## src/rtl/port_pkg.sv

```systemverilog
// Shared pitch-word definitions for the PORT glide generator and its downstream NCO.
// Pitch word layout: {base increment, octave shift}.
package port_pkg;

    localparam int unsigned PITCH_W = 16;
    localparam int unsigned BASE_W  = 13;
    localparam int unsigned OCT_W   = 3;

    typedef struct packed {
        logic [BASE_W-1:0] base;
        logic [OCT_W-1:0]  oct;
    } pitch_t;

    // Largest result is 0x1FFF << 7 = 0xFFF80, so any accumulator of 20 bits or more holds it.
    function automatic logic [31:0] pitch_to_inc(input logic [PITCH_W-1:0] pitch,
                                                 input int unsigned        acc_w);
        pitch_t      p;
        logic [31:0] inc;
        p   = pitch_t'(pitch);
        inc = 32'(p.base) << p.oct;
        if (acc_w < 32) begin
            inc = inc & ((32'd1 << acc_w) - 32'd1);
        end
        return inc;
    endfunction

endpackage

```

## src/rtl/nco_prescaler.sv

```systemverilog
// Free-running sample-rate divider: counts 0..DIV-1 and emits a registered
// one-clock tick on each wrap. Reusable by any sample-rate stage.
module nco_prescaler #(
    parameter int unsigned DIV = 256
) (
    input  logic clk,
    input  logic rst,
    output logic tick
);

    localparam int unsigned CNT_W = (DIV > 2) ? $clog2(DIV) : 1;
    localparam logic [CNT_W-1:0] CNT_LAST = CNT_W'(DIV - 1);

    logic [CNT_W-1:0] cnt_q;
    logic [CNT_W-1:0] cnt_d;
    logic             tick_q;
    logic             tick_d;

    always_comb begin
        cnt_d  = cnt_q + CNT_W'(1);
        tick_d = 1'b0;
        if (cnt_q == CNT_LAST) begin
            cnt_d  = '0;
            tick_d = 1'b1;
        end
    end

    always_ff @(posedge clk) begin
        if (rst) begin
            cnt_q  <= '0;
            tick_q <= 1'b0;
        end else begin
            cnt_q  <= cnt_d;
            tick_q <= tick_d;
        end
    end

    assign tick = tick_q;

endmodule

```

## src/rtl/port_nco.sv

```systemverilog
// Tick-rate NCO fed by the PORT pitch word: sawtooth, PWM square and wrap strobe.
// Define PORT_NCO_TRI_OUT_EN to add the TRI_OUT triangle output.
module port_nco
    import port_pkg::*;
#(
    parameter int unsigned ACC_W = 24,
    parameter int unsigned DIV   = 256,
    parameter int unsigned OUT_W = 12
) (
    input  logic               clk,
    input  logic               rst,
    input  logic [PITCH_W-1:0] GEN_IN,
    input  logic [OUT_W-1:0]   PW,
    input  logic               SYNC_IN,
    output logic               TICK_OUT,
    output logic [OUT_W-1:0]   SAW_OUT,
    output logic               SQR_OUT,
`ifdef PORT_NCO_TRI_OUT_EN
    output logic [OUT_W-1:0]   TRI_OUT,
`endif
    output logic               WRAP_OUT
);

    logic             tick;
    logic [ACC_W-1:0] inc;
    logic [ACC_W-1:0] acc_sum;
    logic             carry;
    logic             sync_rise;

    logic [ACC_W-1:0] acc_q,     acc_d;
    logic [OUT_W-1:0] saw_q,     saw_d;
    logic             sqr_q,     sqr_d;
    logic             wrap_q,    wrap_d;
    logic             sync_in_q;
    logic             sync_pend_q, sync_pend_d;
`ifdef PORT_NCO_TRI_OUT_EN
    logic [OUT_W-1:0] tri_q,     tri_d;
`endif

    nco_prescaler #(
        .DIV (DIV)
    ) u_prescaler (
        .clk  (clk),
        .rst  (rst),
        .tick (tick)
    );

    assign inc                = ACC_W'(pitch_to_inc(GEN_IN, ACC_W));
    assign {carry, acc_sum}   = {1'b0, acc_q} + {1'b0, inc};
    assign sync_rise          = SYNC_IN & ~sync_in_q;

    always_comb begin
        acc_d       = acc_q;
        saw_d       = saw_q;
        sqr_d       = sqr_q;
        wrap_d      = 1'b0;
        sync_pend_d = sync_pend_q | sync_rise;
`ifdef PORT_NCO_TRI_OUT_EN
        tri_d       = tri_q;
`endif
        if (tick) begin
            // A pending sync overrides the add; an edge arriving in this same cycle
            // is kept pending for the following tick.
            if (sync_pend_q) begin
                acc_d       = '0;
                sync_pend_d = sync_rise;
            end else begin
                acc_d  = acc_sum;
                wrap_d = carry;
            end
            saw_d = acc_d[ACC_W-1 -: OUT_W];
            sqr_d = (saw_d < PW);
`ifdef PORT_NCO_TRI_OUT_EN
            tri_d = acc_d[ACC_W-1] ? ~acc_d[ACC_W-2 -: OUT_W] : acc_d[ACC_W-2 -: OUT_W];
`endif
        end
    end

    always_ff @(posedge clk) begin
        if (rst) begin
            acc_q       <= '0;
            saw_q       <= '0;
            sqr_q       <= 1'b0;
            wrap_q      <= 1'b0;
            sync_in_q   <= 1'b0;
            sync_pend_q <= 1'b0;
`ifdef PORT_NCO_TRI_OUT_EN
            tri_q       <= '0;
`endif
        end else begin
            acc_q       <= acc_d;
            saw_q       <= saw_d;
            sqr_q       <= sqr_d;
            wrap_q      <= wrap_d;
            sync_in_q   <= SYNC_IN;
            sync_pend_q <= sync_pend_d;
`ifdef PORT_NCO_TRI_OUT_EN
            tri_q       <= tri_d;
`endif
        end
    end

    assign TICK_OUT = tick;
    assign SAW_OUT  = saw_q;
    assign SQR_OUT  = sqr_q;
    assign WRAP_OUT = wrap_q;
`ifdef PORT_NCO_TRI_OUT_EN
    assign TRI_OUT  = tri_q;
`endif

endmodule

```

## config.mk

```make
export PLATFORM = asap7
export DESIGN_NAME = port_nco
export DESIGN_NICKNAME = d
export VERILOG_FILES = /design/src/rtl/port_pkg.sv /design/src/rtl/nco_prescaler.sv /design/src/rtl/port_nco.sv
export SDC_FILE = /design/constraint.sdc
export NUM_CORES = 1
export LEC_CHECK = 0
export ABC_AREA = 1
export BUFFER_PORTS_ARGS = -buffer_cell BUFx4_ASAP7_75t_R
export CAP_MARGIN = 25
export CORE_ASPECT_RATIO = 1.5
export CORE_MARGIN = 1.5
export CORE_UTILIZATION = 45
export CORNER = BC
export CTS_CLUSTER_SIZE = 28
export DETAILED_ROUTE_END_ITERATION = 8
export PLACE_DENSITY = 0.62
export SLEW_MARGIN = 20
export SYNTH_ARGS = -nofsm -noshare
export SYNTH_HDL_FRONTEND = slang
export SYNTH_SLANG_ARGS = --single-unit
```

## constraint.sdc

```tcl
# times in ps, capacitances in fF
create_clock -name clk -period 590 [get_ports clk]
set_input_delay 0 -clock clk [delete_from_list [all_inputs] [get_ports clk]]
set_output_delay 0 -clock clk [all_outputs]
set_load 5 [all_outputs]
```

==> impl_metrics.yaml, run 1 <==
sta:
  finClkSkew_ps: 2.68
  timing.final.crit_share_pct: 64.9
  max_freq_mhz: 2610
  setup_tns_ps: 0
  worst_pin_slew_ps: 159
  final_hold_viol_count: 0
  fin_crit_ps: 383
  relSlewSlack_pct: 50.2
  setup_ws_ps: 207
  setup_viol: 0
  maxSlewViolCount: 0
  rsz0062_at_grt: "false"
grt:
  grtUsagem2_pct: 16.1
  grt_max_degree: 43
  grt-ovfl-total: 0
  grtUsageTotal_pct: 7.94
  grt-busiest-layer: "M3"
  grt_pass1_vias: 6154
  grt_use_m3_pct: 18.8
  grt_use_m4_pct: 1.10
  grt_first_pass_wirelength_microns: 2940
layout:
  nNetsFinal: 838
  num-fill-cells: 1014
  multi_input_area_sq_um: 62.8
  final_common_cell: "INVx1"
  seqCellArea_sq_um: 10.8
  diodes: 0
  drive_above_1_share_pct: 18.6
  layout_common_cells: "INVx1, AOI21x1, OAI21x1, NAND2x1, NOR2x1"
  area_growth_pct: 5.99
placement:
  dpl_worst_slack_ps: 176
  hpwl_microns: 1560
  io_buffers: 45
  gp_congestion: 0.588
die:
  dieArea_sq_um: 280
  dieWidth_microns: 14.2
  rows: 61
  die_h_microns: 19.8
  io_pins: 46
  start_util_pct: 46.0
  coreArea_sq_um: 183
clocking:
  clockBufferDepth: 2
  htree_levels: 2
  insertion_delay_ps: 43
  cts_root_buf: "BUFx4"
  cts_resized: 0
  cts_tree: "done"
  clkTransAtPathRegs_ps: 19
  cts_made_buffers: 5
  cts_sinks: 37
hold_path:
  min_path_type: "in2reg"
  hp-start: "SYNC_IN"
critical_path:
  worst_setup_path_end_kind: "register"
  critPathKind: "in2reg"
  cp_data_required_time_ps: 626
  rr_startpoint: "acc_q[12]"
  crit_fanout: 34
  critPathLaunchType: "input pin"
  crit_arrival_ps: 419
  crit_start: "GEN_IN[2]"
flow_run:
  max_cap_viol_count: 0
logic_synthesis:
  syn_area_sq_um: 84.3
  ys_ff_latch: 37
  synth.avg_cell_area_sq_um: 0.107
  syn_nets: 818
  synthCells: 786
  synth_cell_types: 36
  synth_warnings: 1
  yosysSeqAreaShare_pct: 12.8
detailed_routing:
  vias: 6319
  wire_per_inst_microns: 1.92
  firstDrtPassIters: 4
  drtIter0Drc: 83
  drc_errors: 0
  antenna_left: 0
  wl_microns: 1780
  via_per_inst: 6.81
run_status:
  outcome: "finished clean"
power:
  leakagePower_nw: 55.8
  irDropWorstVdd_mv: 2.64
  power_density_nw_per_um2: 3330
## report_power, final
part           switching, mW  internal [mW]  total [mW]
sequential           0.00247         0.0950      0.0975
clock                 0.0353         0.0327      0.0680
combinational         0.0873         0.0447       0.132
total                  0.125          0.172       0.298
## sequential cells by signal, indices dropped and copies added (netlist names)
register           count
acc_q                 24
u_prescaler.cnt_q      8
SQR_OUT                1
WRAP_OUT               1
sync_in_q              1
sync_pend_q            1
u_prescaler.tick       1
## worst max-delay path, cell delays in order
cell and delay (ps):
BUFx4 34, INVx2 82, OAI21x1 38, XOR2x1 31
NAND2x1 21, OA21x2 25, OAI21x1 21, NAND2x2 16
NAND2x2 11, AOI21x1 16, AOI21x1 12, NAND3x1 20
NAND2x2 8, AND2x2 16, NAND2x1 8, NAND2x1 8
OAI21x1 9, BUFx2 13
## synth_stat cells, drive strengths merged
master,number,area [sq um]
AND2,18,1.63
AND3,19,1.78
AO21,19,1.68
AO22,3,0.394
AO32,21,2.45
AOI21,118,13.8
BUF,39,4.43
DFFHQN,37,10.8
FA,1,0.204
INV,137,6.25
MAJ,1,0.131
NAND2,121,11.9
NAND3,22,3.53
NOR2,80,7.70
NOR3,4,0.642
OA21,15,1.53
OAI21,114,13.3
OAI22,1,0.146
OR2,3,0.262
OR3,4,0.350
XOR2,9,1.46
## path summary, 6_finish.rpt
check / endpoint / slack [ps] / cells past startpoint
max: SQR_OUT / 207 / 18
min: sync_pend_q / 3 / 4
max reg2reg: SQR_OUT / 279 / 18
min reg2reg: sync_pend_q / 36 / 1
## logic make-up after synthesis
| kind of cell | Yosys count | share of synthesized area, % |
|---|---|---|
| AOI/OAI and AO/OA | 291 | 39.5 |
| and+or+nand+nor | 271 | 32.9 |
| buffers and inverters | 176 | 12.7 |
| DFF | 37 | 12.8 |
| adders and majority gates | 2 | 0.398 |
| xor gates and xnor gates | 9 | 1.73 |
## area by class of cell
class / count / share of cell area [%]
inverter: 137 / 7.00
sequential: 37 / 12.1
clock inverter: 1 / 0.0816
clock buffer: 6 / 0.832
tap: 122 / 3.98
timing repair buffer: 52 / 5.71
multi-input combinational: 573 / 70.3
## repair_timing
action / in CTS / in global routing
endpoints found under the hold margin: 7 / 0
setup buffers: 0 / 0
hold buffers: 7 / 0
## routing by layer
metal / part of all wire [%] / routed length [microns] / up-vias
M1: - / - / 2604
M6: 0 / 0 / 0
M5: 2.4 / 43 / 0
M4: 4.4 / 79 / 33
M3: 58 / 1020 / 223
M2: 36 / 633 / 3459
M7: 0 / 0 / -
## through the flow
stage | hold slack [ps] | instances | cell area, sq um | power, mW | utilization [%]
3_5_place_dp | 20.8 | 914 | 88.0 | 0.232 | 48.0
2_1_floorplan | 2.15 | 786 | 84.3 | 0.216 | -
4_1_cts | 2.35 | 928 | 89.3 | 0.298 | 48.8
5_1_grt | 2.79 | 928 | 89.3 | 0.306 | 48.8
3_3_place_gp | 21.0 | 914 | 88.0 | 0.231 | 48.0
6_report | 3.24 | 928 | 89.3 | 0.298 | 48.8
No activity file was read; power rests on OpenSTA's default activity.
==> inputs of run 2 (changes only) <==
Settings changed: ABC_AREA 1 to 0, PLACE_DENSITY 0.62 to 0.65.
Clock period 590 ps to 350 ps, I/O delays scaled along.
==> impl_metrics.yaml, run 2 <==
placement:
  gp_congestion: 0.593
  dp_cells: 834
  io_buffers: 45
  hpwl_microns: 1500
detailed_routing:
  routed.top_layer: "M5"
  antenna_left: 0
  drc_errors: 0
  drtIter0Drc: 130
  via_per_inst: 7.04
  wl_m2_microns: 569
  wl_m4_microns: 100
  firstDrtPassIters: 4
  wl_microns: 1760
  vias: 5971
  wire_per_inst_microns: 2.08
  wl_m3_microns: 1040
sta:
  worst_pin_slew_ps: 101
  final_hold_viol_count: 0
  maxSlewViolCount: 0
  setup_tns_ps: -0.603
  rsz0062_at_grt: "true"
  relSlewSlack_pct: 68.5
  timing.final.crit_share_pct: 100
  setup_viol: 1
  finClkSkew_ps: 3.64
  max_freq_mhz: 2850
  fin_crit_ps: 351
  setup_ws_ps: -0.603
critical_path:
  critPathLaunchType: "register"
  rr_startpoint: "acc_q[0]"
  cp_data_required_time_ps: 396
  timing.rr.end: "SQR_OUT"
  crit_fanout: 7
  crit_arrival_ps: 396
  critPathKind: "reg2reg"
  worstPathCellList: "NOR2x1 -> FAx1 -> OR3x1 -> OA211x2 -> OA31x2 -> AO221x1 -> AO21x1 -> AO21x2 -> NAND2x2 -> AO21x2 -> AOI211x1 -> OR4x1 -> OA211x2 -> OA221x2"
  slowest_stage: "DFFHQNx1"
  reg2reg_depth: 14
  worst_setup_path_end_kind: "register"
  worst_path_largest_cell_delay_ps: 43
  ff2ff_setup_slack_ps: -0.6
logic_synthesis:
  async_flop_share_pct: 0
  synthCells: 581
  synth_top_area_cell: "DFFHQNx1"
  synth_warnings: 1
  syn_nets: 613
  syn_area_sq_um: 67.5
  synth_cell_types: 46
  dominantRegCellSynth: "DFFHQNx1"
  synth.avg_cell_area_sq_um: 0.116
  synthTopCellsByArea: "DFFHQNx1, OA21x2, AO21x1, OR3x1, XNOR2x2"
  yosysMostFrequentCell: "INVx1"
  yosys-top-cells-count: "INVx1, AO21x1, OR3x1"
  yosysSeqAreaShare_pct: 16.0
  synth_top_area_share_pct: 16.0
  ys_ff_latch: 37
run_status:
  outcome: "finished with violations"
  violations: "negative setup slack"
grt:
  grt-ovfl-total: 0
  grt_pass1_vias: 5731
  grt_first_pass_wirelength_microns: 2760
  grtUsageTotal_pct: 9.12
  grt_max_degree: 19
hold_path:
  hp-start: "GEN_IN[0]"
  min_to: "acc_q[1]"
  hold_depth: 5
  min_path_type: "in2reg"
clocking:
  clkTransAtPathRegs_ps: 21
  cts_tree: "done"
  cts_root_buf: "BUFx4"
  insertion_delay_ps: 45
  cts_made_buffers: 5
  htree_levels: 2
  clockBufferDepth: 2
  cts_sinks: 37
layout:
  final_common_cell: "BUFx3"
  nNetsFinal: 769
  area_growth_pct: 28.3
  reg_top3: "acc_q (24), u_prescaler.cnt_q (8)"
  largest_reg_flops: 24
  instances_no_fill: 848
  layout_common_cells: "BUFx3, BUFx4, INVx1"
  largest-register: "acc_q"
  diodes: 0
  drive_above_1_share_pct: 50.5
die:
  dieArea_sq_um: 234
  io_pins: 46
  coreArea_sq_um: 148
  dieWidth_microns: 13.0
  start_util_pct: 45.8
  rows: 55
  die_h_microns: 18.0
power:
  power_density_nw_per_um2: 6130
  irDropWorstVdd_mv: 4.60
  total_power_mw: 0.531
  leakagePower_nw: 65.4
flow_run:
  max_cap_viol_count: 0
## run 2: cell count changes in the layout (fill, tap and decap cells not counted), sizes merged, moves of 24 or more
cell	delta
AOI21	-103
BUF	+132
INV	-90
NAND2	-85
NOR2	-61
OA21	+24
OA211	+25
OAI21	-89
OR3	+36
## run 2: worst max path at each step
stage / cells after the start / startpoint / end / slack (ps)
after global placement: 17 / GEN_IN[1] / SQR_OUT / -22
after global routing: 14 / acc_q[0] / SQR_OUT / -11
final: 14 / acc_q[0] / SQR_OUT / -0.6
after CTS: 16 / acc_q[0] / SQR_OUT / 0.7
after detailed placement: 17 / GEN_IN[1] / SQR_OUT / -26
after floorplan: 18 / GEN_IN[1] / SQR_OUT / -32
## run 2: cell families after synthesis
group	Yosys count	synth area share (%)
simple gates	224	32.0
compound gates	198	35.6
buf+inv	81	7.10
flops	37	16.0
xor+xnor	29	6.89
fa+ha+maj	12	2.44
## run 2: critical path: cells and delay by family, from the launching register on
| kind | cells | cell delay, ps |
|---|---|---|
| AND/OR/NAND/NOR | 4 | 83 |
| adder cells (fa/ha/maj) | 1 | 21 |
| AO/OA/AOI/OAI | 9 | 201 |
| flip-flops | 1 | 43 |
## run 2: metrics by stage
stage	util [%]	setup slack [ps]	instance area (sq um)	hold WS, ps
floorplan	-	-32.0	67.9	2.69
global placement	57.5	-21.7	84.9	20.5
detailed placement	57.5	-26.1	84.9	20.8
CTS	58.6	0.711	86.5	7.06
global route	58.7	-11.3	86.6	6.54
finish	58.7	-0.603	86.6	5.19
## run 2: final cells by class
cell class / count / area, sq um
inverters: 47 / 2.08
fillers: 817 / 60.9
repair buffers: 183 / 17.2
clock inverters: 1 / 0.117
multi-input cells: 463 / 52.1
flip-flops and latches: 37 / 10.8
well taps: 110 / 3.21
clock buffers: 7 / 1.18
## run 2: what timing repair did
item                       4_1_cts  5_1_grt
setup buffers                    0        1
resized for setup                0        0
hold buffers                     5        0
setup endpoints to repair        0        1
hold endpoints to repair        11        0
## run 2: layer usage
metal | up-vias | GRT usage, %
M7 | - | 0
M6 | 0 | 0
M5 | 0 | 2.29
M4 | 45 | 1.67
M3 | 266 | 22.5
M2 | 3228 | 16.8
M1 | 2432 | -
## run 2: where the power goes
group	total, mW	internal (mW)	switching (mW)
logic	0.204	0.108	0.0964
clock network	0.164	0.0942	0.0702
registers	0.162	0.160	0.00218
total	0.531	0.362	0.169
==> inputs of run 3 (changes only) <==
Settings changed: RECOVER_POWER set to 100.
==> impl_metrics.yaml, run 3 (synthesis gave the netlist of run 2 again) <==
run_status:
  outcome: "finished with violations"
  violations: "negative setup slack"
sta:
  setup_viol: 1
  max_freq_mhz: 2850
  final_hold_viol_count: 0
  setup_ws_ps: -0.603
  timing.final.crit_share_pct: 100
  rsz0062_at_grt: "true"
  maxSlewViolCount: 0
  finClkSkew_ps: 3.64
  fin_crit_ps: 351
  worst_pin_slew_ps: 101
  relSlewSlack_pct: 68.5
die:
  rows: 55
  coreArea_sq_um: 148
  io_pins: 46
  dieWidth_microns: 13.0
  die_h_microns: 18.0
  dieArea_sq_um: 234
  start_util_pct: 45.8
detailed_routing:
  drtIter0Drc: 130
  vias: 5969
  firstDrtPassIters: 4
  via_per_inst: 7.04
  antenna_left: 0
  drc_errors: 0
  wire_per_inst_microns: 2.08
  wl_microns: 1760
critical_path:
  critPathKind: "reg2reg"
  crit_arrival_ps: 396
  critPathLaunchType: "register"
  crit_fanout: 7
  worst_setup_path_end_kind: "register"
  ff2ff_setup_slack_ps: -0.6
  cp_data_required_time_ps: 396
power:
  power_density_nw_per_um2: 6130
  irDropWorstVdd_mv: 4.60
  power_switching_mw: 0.169
  p_int_mw: 0.362
  leakagePower_nw: 65.3
  swShare_pct: 31.8
  seqPwrFrac_pct: 30.6
  combPwrFrac_pct: 38.4
  clkPwrFrac_pct: 31.0
  total_power_mw: 0.531
layout:
  diodes: 0
  largest_reg_flops: 24
  seqCellArea_sq_um: 10.8
  num-fill-cells: 820
  instances_no_fill: 848
  layout_common_cells: "BUFx3, BUFx4, INVx1"
  final_common_cell: "BUFx3"
  largest-register: "acc_q"
  fin_util_pct: 58.7
  multi_input_area_sq_um: 52.1
  reg_top3: "acc_q (24), u_prescaler.cnt_q (8)"
  drive_above_1_share_pct: 50.5
  nNetsFinal: 769
  area_growth_pct: 28.2
grt:
  grt-ovfl-total: 0
  grtUsagem2_pct: 16.8
  grt_use_m4_pct: 1.67
  grt-busiest-layer: "M3"
  grt_pass1_vias: 5731
  grt_use_m3_pct: 22.5
  grtUsageTotal_pct: 9.12
  grt_first_pass_wirelength_microns: 2760
  grt_max_degree: 19
clocking:
  cts_sinks: 37
  insertion_delay_ps: 45
  cts_root_buf: "BUFx4"
  clkTransAtPathRegs_ps: 21
  cts_resized: 0
  cts_made_buffers: 5
  cts_tree: "done"
  htree_levels: 2
  clockBufferDepth: 2
hold_path:
  min_path_type: "in2reg"
flow_run:
  max_cap_viol_count: 0
placement:
  gp_congestion: 0.593
  hpwl_microns: 1500
  io_buffers: 45
  dp_cells: 834
[run 3: power groups by stage]
stage / combinational, mW / sequential, mW / clock (mW)
6_report: 0.204 / 0.162 / 0.164
5_1_grt: 0.210 / 0.162 / 0.171
4_1_cts: 0.203 / 0.162 / 0.166
3_5_place_dp: 0.202 / 0.169 / 0
3_3_place_gp: 0.199 / 0.169 / 0
2_1_floorplan: 0.136 / 0.168 / 0
[run 3: worst paths after layout]
| path | start | end | depth (start not counted) |
|---|---|---|---|
| max | acc_q[0] | SQR_OUT | 14 |
| min | GEN_IN[0] | acc_q[1] | 5 |
| max reg2reg | acc_q[0] | SQR_OUT | 14 |
| min reg2reg | sync_in_q | sync_pend_q | 1 |
[run 3: stage by stage]
step / TNS (ps) / worst slack, ps / hold slack, ps / instance area, sq um
after floorplan: -32.0 / -32.0 / 2.69 / 67.9
after global placement: -21.7 / -21.7 / 20.5 / 84.9
after detailed placement: -26.1 / -26.1 / 20.8 / 84.9
after CTS: 0 / 0.711 / 7.06 / 86.5
after global routing: -11.3 / -11.3 / 6.54 / 86.6
final: -0.603 / -0.603 / 5.19 / 86.6
[run 3: layout make-up]
class	instances	area share, %
inverter	47	2.41
sequential	37	12.5
tap	110	3.70
clock buffer	7	1.36
timing repair buffer	183	19.8
clock inverter	1	0.135
multi-input combinational	463	60.1
[run 3: routing by layer]
metal,routed length (microns),part of all wire [%]
M5,57,3.2
M4,100,5.7
M2,569,32
M7,0,0
M3,1040,59
M6,0,0
[run 3: timing repair]
item | in CTS | in global routing
hold buffers | 5 | 0
setup buffers | 0 | 1
endpoints found under the hold margin | 11 | 0
endpoints found under the setup margin | 0 | 1
[run 3: worst max-delay path: stages (launching register included)]
cell and delay, ps:
DFFHQNx1 43, NOR2x1 13, FAx1 21, OR3x1 24, OA211x2 28, OA31x2 18, AO221x1 24, AO21x1 18
AO21x2 25, NAND2x2 20, AO21x2 23, AOI211x1 17, OR4x1 26, OA211x2 26, OA221x2 23
